--- src/rtl/mem_dump_streamer.sv ---
// Purpose: after a HALT instruction, drain the pipeline then stream every (optionally nonzero) data-memory word with its address.
// Latency: DRAIN_CYCLES after HALT to first read; 2 cycles per skipped word, 3 cycles per emitted word plus stalls.
// Backpressure: EMIT holds dump_addr/dump_data/dump_valid until dump_ready; no memory read is issued while stalled.
module mem_dump_streamer #(
   parameter int ADDR_W       = 16,
   parameter int DATA_W       = 16,
   parameter int DRAIN_CYCLES = 10,
   parameter bit SKIP_ZERO    = 1'b1
) (
   input  logic              clk,
   input  logic              reset,
   input  logic [15:0]       instr,
   output logic              mem_rd_en,
   output logic [ADDR_W-1:0] mem_addr,
   input  logic [DATA_W-1:0] mem_rdata,
   output logic              dump_valid,
   input  logic              dump_ready,
   output logic [ADDR_W-1:0] dump_addr,
   output logic [DATA_W-1:0] dump_data,
   output logic              halted,
   output logic              busy,
   output logic              done
);

   // Drain counter counts down from DRAIN_CYCLES-1 so DRAIN lasts exactly DRAIN_CYCLES cycles.
   localparam int DRAIN_W = (DRAIN_CYCLES > 1) ? $clog2(DRAIN_CYCLES) : 1;
   localparam logic [DRAIN_W-1:0] DRAIN_LOAD =
      (DRAIN_CYCLES > 0) ? DRAIN_W'(DRAIN_CYCLES - 1) : '0;
   localparam logic [ADDR_W-1:0] ADDR_MAX = '1;

   typedef enum logic [2:0] {
      IDLE,
      DRAIN,
      READ,
      CHECK,
      EMIT,
      DONE
   } state_t;

   state_t              state;
   logic [ADDR_W-1:0]   addr_cnt;
   logic [DRAIN_W-1:0]  drain_cnt;
   logic                is_halt;

   assign is_halt  = (instr == 16'hE000) || (instr == 16'hE7FF);
   assign mem_addr = addr_cnt;

   // Scan controller: every output is registered alongside the state transition that implies it.
   always_ff @(posedge clk) begin
      if (reset) begin
         state      <= IDLE;
         addr_cnt   <= '0;
         drain_cnt  <= '0;
         mem_rd_en  <= 1'b0;
         dump_valid <= 1'b0;
         dump_addr  <= '0;
         dump_data  <= '0;
         halted     <= 1'b0;
         busy       <= 1'b0;
         done       <= 1'b0;
      end else begin
         case (state)
            IDLE: begin
               if (is_halt) begin
                  halted    <= 1'b1;
                  busy      <= 1'b1;
                  drain_cnt <= DRAIN_LOAD;
                  if (DRAIN_CYCLES == 0) begin
                     state     <= READ;
                     mem_rd_en <= 1'b1;
                  end else begin
                     state <= DRAIN;
                  end
               end
            end
            DRAIN: begin
               if (drain_cnt == '0) begin
                  state     <= READ;
                  mem_rd_en <= 1'b1;
               end else begin
                  drain_cnt <= drain_cnt - 1'b1;
               end
            end
            READ: begin
               // Read strobe is a single cycle; data returns while in CHECK.
               mem_rd_en <= 1'b0;
               state     <= CHECK;
            end
            CHECK: begin
               if ((mem_rdata != '0) || !SKIP_ZERO) begin
                  dump_data  <= mem_rdata;
                  dump_addr  <= addr_cnt;
                  dump_valid <= 1'b1;
                  state      <= EMIT;
               end else if (addr_cnt == ADDR_MAX) begin
                  state <= DONE;
                  done  <= 1'b1;
                  busy  <= 1'b0;
               end else begin
                  addr_cnt  <= addr_cnt + 1'b1;
                  mem_rd_en <= 1'b1;
                  state     <= READ;
               end
            end
            EMIT: begin
               if (dump_ready) begin
                  dump_valid <= 1'b0;
                  if (addr_cnt == ADDR_MAX) begin
                     state <= DONE;
                     done  <= 1'b1;
                     busy  <= 1'b0;
                  end else begin
                     addr_cnt  <= addr_cnt + 1'b1;
                     mem_rd_en <= 1'b1;
                     state     <= READ;
                  end
               end
            end
            DONE: begin
               // Terminal: the counter never wraps and the memory is never rescanned.
            end
            default: begin
               state <= IDLE;
            end
         endcase
      end
   end

endmodule

--- config.mk ---
export PLATFORM = asap7
export DESIGN_NAME = mem_dump_streamer
export DESIGN_NICKNAME = d
export VERILOG_FILES = /design/src/rtl/mem_dump_streamer.sv
export SDC_FILE = /design/constraint.sdc
export NUM_CORES = 1
export LEC_CHECK = 0
export BUFFER_PORTS_ARGS = -buffer_cell BUFx2_ASAP7_75t_R
export CORE_MARGIN = 1
export CORE_UTILIZATION = 40
export CORNER = WC
export DETAILED_ROUTE_END_ITERATION = 10
export HOLD_SLACK_MARGIN = 3.0
export PLACE_DENSITY = 0.72
export SLEW_MARGIN = 20
export SYNTH_ARGS = -nofsm -noshare
export SYNTH_HDL_FRONTEND = slang
export SYNTH_SLANG_ARGS = --single-unit
--- constraint.sdc ---
# times in ps, capacitances in fF
create_clock -name clk -period 783 [get_ports clk]
set_input_delay 117.45 -clock clk [delete_from_list [all_inputs] [get_ports clk]]
set_output_delay 117.45 -clock clk [all_outputs]
set_load 2 [all_outputs]
--- asap7_excerpts/config.mk ---
# Excerpt of asap7/config.mk
# The design's config.mk overrides what is set with ?=.
export DONT_USE_CELLS          = *x1p*_ASAP7* *xp*_ASAP7*
export DONT_USE_CELLS          += SDF* ICG*
export IO_PLACER_H             ?= M4
export IO_PLACER_V             ?= M5
export PLACE_DENSITY ?= 0.60
export MIN_ROUTING_LAYER       ?= M2
export MIN_CLK_ROUTING_LAYER   ?= M4
export MAX_ROUTING_LAYER       ?= M7
--- asap7_excerpts/tech.lef ---
# Excerpt of asap7/lef/asap7_tech_1x_201209.lef
LAYER M1
  TYPE ROUTING ;
  DIRECTION VERTICAL ;
  PITCH 0.036 ;
  WIDTH 0.018 ;
END M1
LAYER M2
  TYPE ROUTING ;
  DIRECTION HORIZONTAL ;
  WIDTH 0.018 ;
  PITCH 0.045 0.036 ;
END M2
LAYER M3
  TYPE ROUTING ;
  DIRECTION VERTICAL ;
  PITCH 0.036 ;
  WIDTH 0.018 ;
END M3
LAYER M4
  TYPE ROUTING ;
  DIRECTION HORIZONTAL ;
  PITCH 0.048 ;
  WIDTH 0.024 ;
END M4
LAYER M5
  TYPE ROUTING ;
  DIRECTION VERTICAL ;
  PITCH 0.048 ;
  WIDTH 0.024 ;
END M5
LAYER M6
  TYPE ROUTING ;
  DIRECTION HORIZONTAL ;
  PITCH 0.064 ;
  WIDTH 0.032 ;
END M6
LAYER M7
  TYPE ROUTING ;
  DIRECTION VERTICAL ;
  PITCH 0.064 ;
  WIDTH 0.032 ;
  TYPE ROUTING ;
  DIRECTION VERTICAL ;
END M7
# Excerpt of asap7/lef/asap7sc7p5t_28_R_1x_220121a.lef
SITE asap7sc7p5t
  CLASS CORE ;
  SIZE 0.054 BY 0.270 ;
END asap7sc7p5t
--- asap7_excerpts/setRC.tcl ---
# Excerpt of asap7/setRC.tcl
# kohm/um and fF/um, for estimates until the routed wires are extracted.
set_layer_rc -layer M2 -resistance 4.62311E-02 -capacitance 1.84542E-01
set_layer_rc -layer M3 -resistance 3.63251E-02 -capacitance 1.53955E-01
set_layer_rc -layer M4 -resistance 2.03083E-02 -capacitance 1.89434E-01
set_layer_rc -layer M5 -resistance 1.93005E-02 -capacitance 1.71593E-01
set_layer_rc -layer M6 -resistance 1.18619E-02 -capacitance 1.76146E-01
set_layer_rc -layer M7 -resistance 1.25311E-02 -capacitance 1.47030E-01
set_wire_rc -signal -resistance 3.23151E-02 -capacitance 1.73323E-01
set_wire_rc -clock -resistance 5.13971E-02 -capacitance 1.44549E-01
--- asap7_excerpts/cells.lib ---
/* Excerpt of the cell library that the flow read, with its values unchanged. Cells: for some kinds
   of gate, the type with the most total area after synthesis of run 1. It also covers part of the
   worst setup path after synthesis of run 1. Some of that path's arcs have their delay table, with
   only the index points near the path's slews and loads. Of an arc's conditions, only those that
   set its delay on the path are kept. Units and nominal conditions, the same in each file, are
   given once. Everything else is left out. */
/* asap7/lib/NLDM/asap7sc7p5t_INVBUF_RVT_SS_nldm_220122.lib.gz */
library (asap7sc7p5t_INVBUF_RVT_SS_nldm_211120) {
  delay_model : table_lookup;
  capacitive_load_unit (1,ff);
  leakage_power_unit : "1pW";
  time_unit : "1ps";
  voltage_unit : "1V";
  input_threshold_pct_fall : 50;
  input_threshold_pct_rise : 50;
  nom_temperature : 100;
  nom_voltage : 0.63;
  output_threshold_pct_fall : 50;
  output_threshold_pct_rise : 50;
  slew_lower_threshold_pct_fall : 10;
  slew_lower_threshold_pct_rise : 10;
  slew_upper_threshold_pct_fall : 90;
  slew_upper_threshold_pct_rise : 90;
  operating_conditions (PVT_0P63V_100C) {
    process : 1;
    temperature : 100;
    voltage : 0.63;
  }
  lu_table_template (delay_template_7x7_x1) {
    variable_1 : input_net_transition;
    variable_2 : total_output_net_capacitance;
  }
  cell (BUFx2_ASAP7_75t_R) {
    area : 0.0729;
    leakage_power () {
      value : 1885.9;
    }
    pin (Y) {
      direction : output;
      function : "A";
      max_capacitance : 92.16;
      timing () {
        related_pin : "A";
        timing_sense : positive_unate;
        timing_type : combinational;
        cell_rise (delay_template_7x7_x1) {
          index_1 ("10, 20");
          index_2 ("1.44, 2.88, 5.76");
          values ( \
            "26.3042, 31.6256, 41.1868", \
            "29.897, 35.1704, 44.8399" \
          );
        }
        cell_fall (delay_template_7x7_x1) {
          index_1 ("20, 40");
          index_2 ("5.76, 11.52, 23.04");
          values ( \
            "45.5072, 60.0092, 88.1342", \
            "52.5143, 66.8659, 94.9252" \
          );
        }
      }
    }
    pin (A) {
      direction : input;
      capacitance : 0.5065;
      rise_capacitance : 0.5065;
      fall_capacitance : 0.506375;
    }
  }
  cell (BUFx3_ASAP7_75t_R) {
    area : 0.08748;
    pin (Y) {
      direction : output;
      function : "A";
      max_capacitance : 92.16;
      timing () {
        related_pin : "A";
        timing_sense : positive_unate;
        timing_type : combinational;
        cell_fall (delay_template_7x7_x1) {
          index_1 ("10, 20, 40, 80");
          index_2 ("2.88, 5.76, 11.52");
          values ( \
            "29.8185, 35.4588, 45.4512", \
            "33.4763, 39.1304, 49.1311", \
            "40.4033, 46.0787, 56.0753", \
            "51.3206, 57.2445, 67.4644" \
          );
        }
      }
    }
    pin (A) {
      direction : input;
      capacitance : 0.587707;
      rise_capacitance : 0.587656;
      fall_capacitance : 0.587707;
    }
  }
  cell (INVx1_ASAP7_75t_R) {
    area : 0.04374;
    leakage_power () {
      value : 707.158;
    }
    pin (Y) {
      direction : output;
      function : "!A";
      max_capacitance : 46.08;
    }
    pin (A) {
      direction : input;
      capacitance : 0.578766;
      rise_capacitance : 0.578766;
      fall_capacitance : 0.578112;
    }
  }
}
/* asap7/lib/NLDM/asap7sc7p5t_OA_RVT_SS_nldm_211120.lib.gz */
library (asap7sc7p5t_OA_RVT_SS_nldm_211120) {
  lu_table_template (delay_template_7x7_x1) {
    variable_1 : input_net_transition;
    variable_2 : total_output_net_capacitance;
  }
  cell (OA211x2_ASAP7_75t_R) {
    area : 0.11664;
    leakage_power () {
      value : 2244.72;
    }
    pin (Y) {
      direction : output;
      function : "(A1 * B * C) + (A2 * B * C)";
      max_capacitance : 92.16;
      timing () {
        related_pin : "B";
        timing_sense : positive_unate;
        timing_type : combinational;
        when : "(A1 * !A2 * C)";
        cell_rise (delay_template_7x7_x1) {
          index_1 ("20, 40");
          index_2 ("1.44, 2.88");
          values ( \
            "42.9015, 49.4173", \
            "48.0849, 54.5806" \
          );
        }
      }
    }
    pin (A1) {
      direction : input;
      capacitance : 0.452518;
      rise_capacitance : 0.450054;
      fall_capacitance : 0.452518;
    }
    pin (A2) {
      direction : input;
      capacitance : 0.481403;
      rise_capacitance : 0.481403;
      fall_capacitance : 0.480953;
    }
    pin (B) {
      direction : input;
      capacitance : 0.364942;
      rise_capacitance : 0.364942;
      fall_capacitance : 0.359935;
    }
    pin (C) {
      direction : input;
      capacitance : 0.375156;
      rise_capacitance : 0.375156;
      fall_capacitance : 0.368269;
    }
  }
}
/* asap7/lib/NLDM/asap7sc7p5t_SEQ_RVT_SS_nldm_220123.lib */
library (asap7sc7p5t_SEQ_RVT_SS_nldm_220123) {
  cell (DFFHQNx1_ASAP7_75t_R) {
    area : 0.2916;
    leakage_power () {
      value : 3148.24;
    }
    pin (QN) {
      direction : output;
      function : "IQN";
      max_capacitance : 46.08;
    }
    pin (CLK) {
      direction : input;
      capacitance : 0.446638;
      rise_capacitance : 0.446567;
      fall_capacitance : 0.446638;
    }
    pin (D) {
      direction : input;
      capacitance : 0.524726;
      rise_capacitance : 0.524726;
      fall_capacitance : 0.518657;
    }
    ff (IQN,IQNN) {
      clocked_on : "CLK";
      next_state : "!D";
    }
  }
}
/* asap7/lib/NLDM/asap7sc7p5t_SIMPLE_RVT_SS_nldm_211120.lib.gz */
library (asap7sc7p5t_SIMPLE_RVT_SS_nldm_211120) {
  lu_table_template (delay_template_7x7_x1) {
    variable_1 : input_net_transition;
    variable_2 : total_output_net_capacitance;
  }
  cell (NAND2x1_ASAP7_75t_R) {
    area : 0.08748;
    leakage_power () {
      value : 1019.9;
    }
    pin (Y) {
      direction : output;
      function : "(!A) + (!B)";
      max_capacitance : 46.08;
      timing () {
        related_pin : "B";
        timing_sense : negative_unate;
        timing_type : combinational;
        cell_rise (delay_template_7x7_x1) {
          index_1 ("20, 40");
          index_2 ("0.72, 1.44");
          values ( \
            "17.548, 22.3197", \
            "23.1055, 29.3877" \
          );
        }
      }
    }
    pin (A) {
      direction : input;
      capacitance : 0.924899;
      rise_capacitance : 0.924899;
      fall_capacitance : 0.89242;
    }
    pin (B) {
      direction : input;
      capacitance : 0.924444;
      rise_capacitance : 0.924352;
      fall_capacitance : 0.924444;
    }
  }
  cell (OR4x1_ASAP7_75t_R) {
    area : 0.10206;
    pin (Y) {
      direction : output;
      function : "(A) + (B) + (C) + (D)";
      max_capacitance : 46.08;
      timing () {
        related_pin : "D";
        timing_sense : positive_unate;
        timing_type : combinational;
        cell_fall (delay_template_7x7_x1) {
          index_1 ("5, 10, 20");
          index_2 ("0.72, 1.44");
          values ( \
            "56.8821, 63.1783", \
            "57.9101, 64.2198", \
            "59.705, 66.0229" \
          );
        }
      }
    }
    pin (A) {
      direction : input;
      capacitance : 0.553988;
      rise_capacitance : 0.553988;
      fall_capacitance : 0.55117;
    }
    pin (B) {
      direction : input;
      capacitance : 0.50988;
      rise_capacitance : 0.503481;
      fall_capacitance : 0.50988;
    }
    pin (C) {
      direction : input;
      capacitance : 0.505853;
      rise_capacitance : 0.497947;
      fall_capacitance : 0.505853;
    }
    pin (D) {
      direction : input;
      capacitance : 0.524946;
      rise_capacitance : 0.515291;
      fall_capacitance : 0.524946;
    }
  }
  cell (OR5x1_ASAP7_75t_R) {
    area : 0.11664;
    pin (Y) {
      direction : output;
      function : "(A) + (B) + (C) + (D) + (E)";
      max_capacitance : 46.08;
      timing () {
        related_pin : "E";
        timing_sense : positive_unate;
        timing_type : combinational;
        cell_fall (delay_template_7x7_x1) {
          index_1 ("10, 20");
          index_2 ("0.72, 1.44");
          values ( \
            "71.802, 78.8959", \
            "73.7134, 80.7947" \
          );
        }
      }
    }
    pin (A) {
      direction : input;
      capacitance : 0.483058;
      rise_capacitance : 0.483058;
      fall_capacitance : 0.480976;
    }
    pin (B) {
      direction : input;
      capacitance : 0.434739;
      rise_capacitance : 0.428503;
      fall_capacitance : 0.434739;
    }
    pin (C) {
      direction : input;
      capacitance : 0.433194;
      rise_capacitance : 0.425076;
      fall_capacitance : 0.433194;
    }
    pin (D) {
      direction : input;
      capacitance : 0.434474;
      rise_capacitance : 0.424912;
      fall_capacitance : 0.434474;
    }
    pin (E) {
      direction : input;
      capacitance : 0.47167;
      rise_capacitance : 0.461119;
      fall_capacitance : 0.47167;
    }
  }
}
; Cells and area after synthesis of run 1, for the excerpt's cell types
[synth_cell_usage]
columns = cell, n, total_area_um2
row1 = DFFHQNx1, 60, 17.496
row2 = OA211x2, 40, 4.666
row3 = BUFx2, 51, 3.718
row4 = INVx1, 65, 2.843
row5 = NAND2x1, 25, 2.187
row6 = OR4x1, 12, 1.225
row7 = OR5x1, 4, 0.467
row8 = BUFx3, 2, 0.175
row9 = other types (19), 119, 12.218
row10 = total, 378, 44.994

; Cell delays on the worst setup path before layout of run 1
; Ideal clock, no wire load.
[synth_path_start]
kind = in2reg
port_arrival_ps = 117.4
[synth_path_arcs]
columns = cell, arc, edges, input_slew_ps, fanout, load_fF, cell_delay_ps
row1 = OR4x1, D to Y, fall to fall, 0.0, 1, 0.47, 53.7
row2 = OR5x1, E to Y, fall to fall, 19.7, 2, 1.41, 80.5
row3 = OA21x2, A2 to Y, fall to fall, 34.0, 6, 3.70, 52.3
row4 = BUFx2, A to Y, fall to fall, 29.1, 10, 6.45, 50.4
row5 = BUFx3, A to Y, fall to fall, 38.9, 10, 9.24, 51.7
row6 = NAND2x1, B to Y, fall to rise, 37.8, 1, 0.36, 19.5
row7 = OA211x2, B to Y, rise to rise, 29.7, 1, 0.51, 41.2
row8 = BUFx2, A to Y, rise to rise, 16.3, 1, 0.52, 25.2
[synth_path_end]
arrival_time_ps = 491.9
required_ps = 755.4
path_slack_ps = 263.5

==> results of run 1 <==
## cell usage after synthesis
library cell  instances  area [sq um]
AOI21x1               7         0.816
AND4x1                8         0.816
OA211x2              40          4.67
AO221x1               2         0.292
OR4x1                12          1.22
AND2x2                6         0.525
AO32x1                2         0.233
BUFx4f                2         0.233
AOI211x1              1         0.175
INVx1                65          2.84
BUFx2                51          3.72
OR5x1                 4         0.467
OR3x1                16          1.40
AND3x1               16          1.40
NOR3x1                2         0.321
BUFx3                 2         0.175
OR2x2                19          1.66
AND5x1                3         0.350
OA21x2                8         0.816
OAI21x1               7         0.816
AO21x1                5         0.437
NAND2x1              25          2.19
AO31x2                1         0.233
XNOR2x2               4         0.642
DFFHQNx1             60          17.5
BUFx6f                3         0.437
NOR2x1                7         0.612
## metal layers
| layer | GRT usage, % | wire (microns) | share of wire [%] |
|---|---|---|---|
| M2 | 12.9 | 305 | 37 |
| M3 | 12.5 | 398 | 49 |
| M6 | 0 | 0 | 0 |
| M5 | 3.46 | 48 | 5.9 |
| M7 | 0 | 0 | 0 |
| M4 | 2.59 | 67 | 8.2 |
## cells by family after synthesis
| group | Yosys count |
|---|---|
| buf+inv | 123 |
| simple gates | 118 |
| compound gates | 73 |
| flops | 60 |
| xor+xnor | 4 |
## flip-flops by register name, summed over array words and instances (netlist names)
register    count
mem_addr       16
dump_valid      1
drain_cnt       4
state           3
mem_rd_en       1
dump_data      16
halted          1
dump_addr      16
busy            1
done            1
## cell usage in the layout, fill, tap and decap left out, drive strengths merged, types with 8 or more instances in the layout
cell type  instances
AND4               8
OA21               8
OR4               12
BUF              100
OR3               16
NAND2             25
OA211             40
INV               72
OR2               19
DFFHQN            60
AND3              16
## power by group
| part | total [uW] | switching [uW] | internal, uW | leakage [uW] |
|---|---|---|---|---|
| clock network | 42.1 | 29.0 | 13.1 | 0.0187 |
| logic | 18.1 | 8.73 | 8.88 | 0.539 |
| registers | 74.9 | 1.62 | 73.1 | 0.150 |
| total | 135 | 39.3 | 95.1 | 0.708 |
## worst paths after layout
| path | startpoint | endpoint | slack, ps |
|---|---|---|---|
| min | reset | mem_addr[15]$_SDFFE_PP0P_ | 40 |
| max | state[0]$_SDFFE_PP0P_ | dump_addr[9]$_SDFFE_PP0P_ | 200 |
| max reg2reg | state[0]$_SDFFE_PP0P_ | dump_addr[9]$_SDFFE_PP0P_ | 200 |
| min reg2reg | busy$_SDFFE_PP0P_ | busy$_SDFFE_PP0P_ | 82 |
## metrics by stage
| stage | instances | area [sq um] | hold WS (ps) | worst slack, ps |
|---|---|---|---|---|
| floorplan | 378 | 45.0 | 80.2 | 264 |
| global placement | 485 | 49.1 | 83.2 | 202 |
| detailed placement | 485 | 49.1 | 83.8 | 196 |
| CTS | 501 | 50.4 | 38.3 | 201 |
| global route | 503 | 50.7 | 31.3 | 177 |
| finish | 503 | 50.7 | 39.9 | 200 |
## worst max-delay path: stages, from the launching register on
cell and delay, ps:
DFFHQNx1 129, INVx1 62, AND3x1 78, OA21x2 89, BUFx2 123, OA211x2 71
## final cells by class
class / instances / area [sq um]
clock buffers: 9 / 0.656
clock inverters: 7 / 0.627
fillers: 590 / 57.3
inverters: 65 / 2.86
repair buffers: 91 / 6.78
flip-flops and latches: 60 / 17.5
well taps: 76 / 2.22
multi-input cells: 195 / 20.1
==> results.yml, run 1 <==
status:
  status: "finished clean"
clock_network:
  tritoncts: "built"
  hold_buffers: 0
  postCtsSetupRepairBufs: 0
  clk_latency_ps: 96
  clockBufferDepth: 2
  htree_levels: 3
  cts_buffers: 9
  cts.sinks: 60
  root_buffer: "BUFx2"
  clk_pin_slew_ps: 55
  post_cts_resized: 0
yosys:
  yosysSeqAreaShare_pct: 38.9
  synth_xor_area_share_pct: 1.43
  ys_seq_elements: 60
  synthAdderAreaFrac_pct: 0
  yosys_warnings: 1
  syn_area_per_cell_sq_um: 0.119
  yosysUniqueCellTypes: 27
  synth_comb_area_leader: "simple AND/OR/NAND/NOR gates"
  syn_area_sq_um: 45.0
  synth_compound_area_share_pct: 18.9
  synthSimpleGateAreaFrac_pct: 24.4
  synthesis.nets: 413
  synthCells: 378
drt:
  drtIter0Drc: 96
  wl_microns: 819
  drtPass1Iterations: 3
  wl_per_cell_microns: 1.63
  drc: 0
  vias_per_cell: 6.33
  final_antenna_net_count: 0
  vias: 3185
floorplan:
  num_rows: 38
  dieArea_sq_um: 159
  core_sq_um: 108
  start_util_pct: 41.6
  ioPinCount: 88
  die_y_microns: 12.6
  die_x_microns: 12.6
finish:
  syn_to_final_growth_pct: 12.7
  drive_above_1_share_pct: 43.6
  num-nets-final: 457
  num_antenna_cells: 0
  utilization_pct: 47.0
setup_path:
  ff2ff_path_depth: 5
  end_kind: "flip-flop"
  crit_arrival_ps: 656
  cp_max_fo: 34
  worstPathRequired_ps: 856
  cp-start-kind: "flip-flop"
  setup.worst_path.class: "flip-flop to flip-flop"
worst_hold_path:
  min_path_type: "input pin to flip-flop"
  min_path_cells: 2
global_route:
  track_usage_pct: 6.41
  grt_pass1_vias: 3007
  grt_max_degree: 57
  grt_overflow: 0
  grt_first_pass_wirelength_mm: 1.34
sta:
  setup_viol: 0
  tns_ps: 0
  slew_headroom_pct: 42.7
  final.setup_skew_ps: 8.86
  hold_viol: 0
  tightest_slew_ps: 183
  period_share_pct: 74.5
  slew_violations: 0
  rsz0062_at_grt: "false"
  fin_crit_ps: 583
  fmax_ghz: 1.71
placement:
  gp_congestion: 0.520
  hpwl_microns: 645
  portBuffers: 87
flow_run:
  cap_violations: 0
power:
  power.density_nw_per_um2: 2670
  p_leak_uw: 0.708
  max-vdd-ir-drop_v: 0.00122
  power_uw: 135
(Power assumes the default switching activity.)
==> run 2: changes to the inputs <==
clock period = 583 ps   (was 783 ps; I/O delays follow)
==> run 2 against run 1 <==
Utilization grew 1.1 points. Clock-buffer cell count grew 4. Highest routed layer unchanged. Via count grew 1.0%. Global-route usage grew 0.059 points. Combinational power grew 48%. Clock skew shrank 0.31 ps. Clock power grew 86%. Non-clock buffer count grew 7. Cell area grew 2.3%. First-iteration DRC count shrank 42%.
==> results.yml, run 2 (synthesis results as in run 1) <==
flow_run:
  cap_violations: 0
setup_path:
  critPathSlowestCell: "DFFHQNx1"
  path_cells: "OR5x1, OR4x1, OAI21x1, OR3x1, OR3x1, AND3x1"
  crit_arrival_ps: 606
  worstPathRequired_ps: 653
  cp_common_cell: "OR3x1"
  setup.worst_path.class: "flip-flop to flip-flop"
  end_kind: "flip-flop"
  reg2reg_slack_ps: 47
  cp_max_fo: 8
  regToRegEndpoint: "mem_addr[11]$_SDFFE_PP0P_"
  cp-start-kind: "flip-flop"
  ff2ff_path_depth: 6
  max_stage_delay_ps: 116
  timing.rr.start: "mem_addr[2]$_SDFFE_PP0P_"
clock_network:
  clk_latency_ps: 93
  post_cts_resized: 0
  htree_levels: 3
  root_buffer: "BUFx2"
  cts_buffers: 9
  tritoncts: "built"
  clk_pin_slew_ps: 51
  postCtsSetupRepairBufs: 0
  cts.sinks: 60
  hold_buffers: 0
  clockBufferDepth: 2
floorplan:
  die_y_microns: 12.6
  num_rows: 38
  die_x_microns: 12.6
  start_util_pct: 41.6
  core_sq_um: 108
  ioPinCount: 88
  dieArea_sq_um: 159
sta:
  rsz0062_at_grt: "false"
  slew_violations: 0
  final.setup_skew_ps: 8.56
  tightest_slew_ps: 186
  period_share_pct: 91.9
  setup_viol: 0
  fmax_ghz: 1.87
  fin_crit_ps: 536
  slew_headroom_pct: 41.9
  hold_viol: 0
  tns_ps: 0
finish:
  layout_commonest_cell: "BUFx2"
  drive_above_1_share_pct: 44.5
  utilization_pct: 48.0
  multi_input_area_sq_um: 20.1
  syn_to_final_growth_pct: 15.4
  num-nets-final: 464
  fillers: 568
  stdcell_area_sq_um: 51.9
  layout_common_cells: "104 x BUFx2, 64 x INVx1, 60 x DFFHQNx1"
  num_antenna_cells: 0
  seq_area_sq_um: 17.5
worst_hold_path:
  min_path_type: "input pin to flip-flop"
  min_path_cells: 2
  holdCritStartpoint: "reset"
  holdPathEnd: "mem_addr[15]$_SDFFE_PP0P_"
global_route:
  grt_max_degree: 57
  track_usage_pct: 6.47
  grt_pass1_vias: 3121
  grt_overflow: 0
  grt_first_pass_wirelength_mm: 1.38
placement:
  portBuffers: 87
  gp_congestion: 0.523
  post_dp_cell_area_sq_um: 49.7
  hpwl_microns: 644
drt:
  final_antenna_net_count: 0
  drtPass1Iterations: 4
  drtIter0Drc: 56
  dr_wl_m4_microns: 63
  m3WireLength_microns: 406
  drc: 0
  vias: 3217
  vias_per_cell: 6.31
  wl_per_cell_microns: 1.64
  wl_m2_microns: 319
  wl_microns: 835
power:
  max-vdd-ir-drop_v: 0.00229
  power.density_nw_per_um2: 3930
  p_leak_uw: 0.737
status:
  status: "finished clean"
-- run 2: critical path, delay by kind of cell, from the launching register on --
| kind | cells | cell delay [ps] |
|---|---|---|
| DFF | 1 | 116 |
| and+or+nand+nor | 5 | 348 |
| AOI/OAI and AO/OA | 1 | 48 |
-- run 2: report_power, final --
| group | switching [uW] | leakage, uW | internal (uW) | total (uW) |
|---|---|---|---|---|
| combinational | 13.7 | 0.553 | 12.5 | 26.8 |
| sequential | 0.600 | 0.150 | 98.3 | 99.0 |
| clock | 36.7 | 0.0330 | 41.4 | 78.1 |
-- run 2: per-layer routing --
metal  track usage, %  share of wire [%]
M2               13.4                 38
M3               12.8                 49
M4               2.49                7.5
M5               3.05                5.5
M6                  0                  0
M7                  0                  0
-- run 2: final cells by class --
class	instances	share of cell area, %
repair buffers	98	14.2
clock buffers	13	3.12
clock inverters	3	0.506
flip-flops and latches	60	33.7
multi-input cells	195	38.7
well taps	76	4.27
inverters	65	5.51
-- run 2: worst max-delay path by stage --
stage	start	endpoint
4_1_cts	mem_addr[2]$_SDFFE_PP0P_	mem_addr[11]$_SDFFE_PP0P_
5_1_grt	mem_addr[2]$_SDFFE_PP0P_	mem_addr[11]$_SDFFE_PP0P_
2_1_floorplan	mem_addr[4]$_SDFFE_PP0P_	mem_rd_en$_SDFFE_PP0P_
6_report	mem_addr[2]$_SDFFE_PP0P_	mem_addr[11]$_SDFFE_PP0P_
3_5_place_dp	mem_rdata[14]	dump_addr[11]$_SDFFE_PP0P_
3_3_place_gp	mem_rdata[14]	dump_addr[2]$_SDFFE_PP0P_
-- run 2: stage by stage --
step,power (uW),hold WS (ps),cells,worst slack [ps]
CTS,204,13.9,508,52.3
global route,210,8.09,510,33.1
detailed placement,129,84.0,492,54.6
global placement,129,83.1,492,58.1
finish,204,18.4,510,47.1
floorplan,125,78.8,378,74.4
==> run 3: changes to the inputs <==
clock period = 579 ps   (was 583 ps; I/O delays follow)
==> run 3 against run 2 <==
Sequential share of layout area is essentially flat. Clock-buffer cell count grew 2. First-iteration DRC count grew 140%. Cell count grew 0.20%. Clock power is essentially flat. Maximum frequency shrank 0.20%. Wire length grew 0.48%. Register-to-register slack lost 5 ps.
==> results.yml, run 3 (synthesis results as in run 1) <==
status:
  status: "finished clean"
drt:
  wl_per_cell_microns: 1.64
  drc: 0
  wl_microns: 839
  drtIter0Drc: 135
  final_antenna_net_count: 0
  vias_per_cell: 6.38
  vias: 3260
  drtPass1Iterations: 3
setup_path:
  reg2reg_slack_ps: 42
  max_stage_delay_ps: 115
  regToRegEndpoint: "mem_addr[11]$_SDFFE_PP0P_"
  cp_common_cell: "OR3x1"
  setup.worst_path.class: "flip-flop to flip-flop"
  critPathSlowestCell: "DFFHQNx1"
  cp-startpoint: "mem_addr[2]$_SDFFE_PP0P_"
  worstSetupEndpoint: "mem_addr[11]$_SDFFE_PP0P_"
  worstPathRequired_ps: 648
  crit_arrival_ps: 606
  cp_max_fo: 8
  timing.rr.start: "mem_addr[2]$_SDFFE_PP0P_"
  path_cells: "OR5x1, OR4x1, OAI21x1, OR3x1, OR3x1, AND3x1"
  end_kind: "flip-flop"
  ff2ff_path_depth: 6
  cp-start-kind: "flip-flop"
clock_network:
  cts_buffers: 9
  clk_latency_ps: 92
  tritoncts: "built"
  post_cts_resized: 0
  root_buffer: "BUFx2"
  clockBufferDepth: 2
  htree_levels: 3
  hold_buffers: 0
  cts.sinks: 60
  postCtsSetupRepairBufs: 0
  clk_pin_slew_ps: 48
sta:
  fin_crit_ps: 537
  slew_violations: 0
  slew_headroom_pct: 45.1
  fmax_ghz: 1.86
  period_share_pct: 92.7
  tightest_slew_ps: 176
  setup_viol: 0
  hold_viol: 0
  tns_ps: 0
  final.setup_skew_ps: 8.05
  rsz0062_at_grt: "false"
floorplan:
  dieArea_sq_um: 159
  ioPinCount: 88
  start_util_pct: 41.6
  die_x_microns: 12.6
  num_rows: 38
  die_y_microns: 12.6
  core_sq_um: 108
finish:
  layout_common_cells: "108 x BUFx2, 64 x INVx1, 60 x DFFHQNx1"
  utilization_pct: 48.0
  stdcell_area_sq_um: 51.8
  num-nets-final: 465
  syn_to_final_growth_pct: 15.2
  layout_commonest_cell: "BUFx2"
  drive_above_1_share_pct: 44.6
  num_antenna_cells: 0
placement:
  post_dp_cell_area_sq_um: 50.0
  gp_congestion: 0.519
  hpwl_microns: 644
  portBuffers: 87
flow_run:
  cap_violations: 0
power:
  power.share.sequential_pct: 48.8
  p_clk_share_pct: 38.3
  intPower_uw: 155
  power.density_nw_per_um2: 3940
  pwr-share-comb_pct: 12.9
  max-vdd-ir-drop_v: 0.00170
  p_leak_uw: 0.737
  switching_share_pct: 23.9
  switchingPower_uw: 48.8
global_route:
  grt_max_degree: 57
  grt_pass1_vias: 3202
  grt_first_pass_wirelength_mm: 1.38
  grt_overflow: 0
  track_usage_pct: 6.47
worst_hold_path:
  min_path_type: "input pin to flip-flop"
## run 3: through the flow
step,power [uW],hold slack (ps),std cells,setup slack (ps)
5_1_grt,210,13.7,511,33.9
4_1_cts,206,14.9,511,45.7
6_report,204,21.2,511,42.0
2_1_floorplan,126,78.2,378,70.4
3_5_place_dp,130,83.3,495,52.4
3_3_place_gp,130,83.3,495,58.7
## run 3: power by group through the flow
stage	combinational (uW)	clock, uW	sequential (uW)
finish	26.4	78.4	99.7
global route	27.8	82.5	99.8
CTS	26.3	79.5	99.7
detailed placement	26.2	0	104
global placement	26.0	0	104
floorplan	22.0	0	104
## run 3: cell type report
class | instances | area [sq um]
inverter | 65 | 2.87
fill | 550 | 56.2
multi-input combinational | 195 | 20.1
sequential | 60 | 17.5
clock buffer | 15 | 1.81
timing repair buffer | 99 | 7.29
tap | 76 | 2.22
clock inverter | 1 | 0.0729
## run 3: worst min-delay path by stage
stage / start / end / slack, ps / depth (start not counted)
finish: reset / mem_addr[15]$_SDFFE_PP0P_ / 21 / 2
global route: reset / mem_addr[15]$_SDFFE_PP0P_ / 14 / 2
CTS: reset / mem_addr[15]$_SDFFE_PP0P_ / 15 / 2
detailed placement: busy$_SDFFE_PP0P_ / busy$_SDFFE_PP0P_ / 83 / 1
global placement: busy$_SDFFE_PP0P_ / busy$_SDFFE_PP0P_ / 83 / 1
floorplan: reset / mem_addr[15]$_SDFFE_PP0P_ / 78 / 1
## run 3: per-layer routing
metal  vias up  routed length (microns)  part of all wire, %  global-route usage (%)
M4          57                       83                  9.9                    3.03
M5           0                       43                  5.1                    2.65
M2        1668                      312                   37                    13.2
M3         199                      399                   48                    12.8
M6           0                        0                    0                       0
M1        1336                        -                    -                       -
M7           -                        0                    0                       0
## run 3: worst max-delay path, delay by kind of cell, from the launching register on
kind	cells	cell delay, ps
DFF	1	115
and+or+nand+nor	5	348
AOI/OAI and AO/OA	1	49
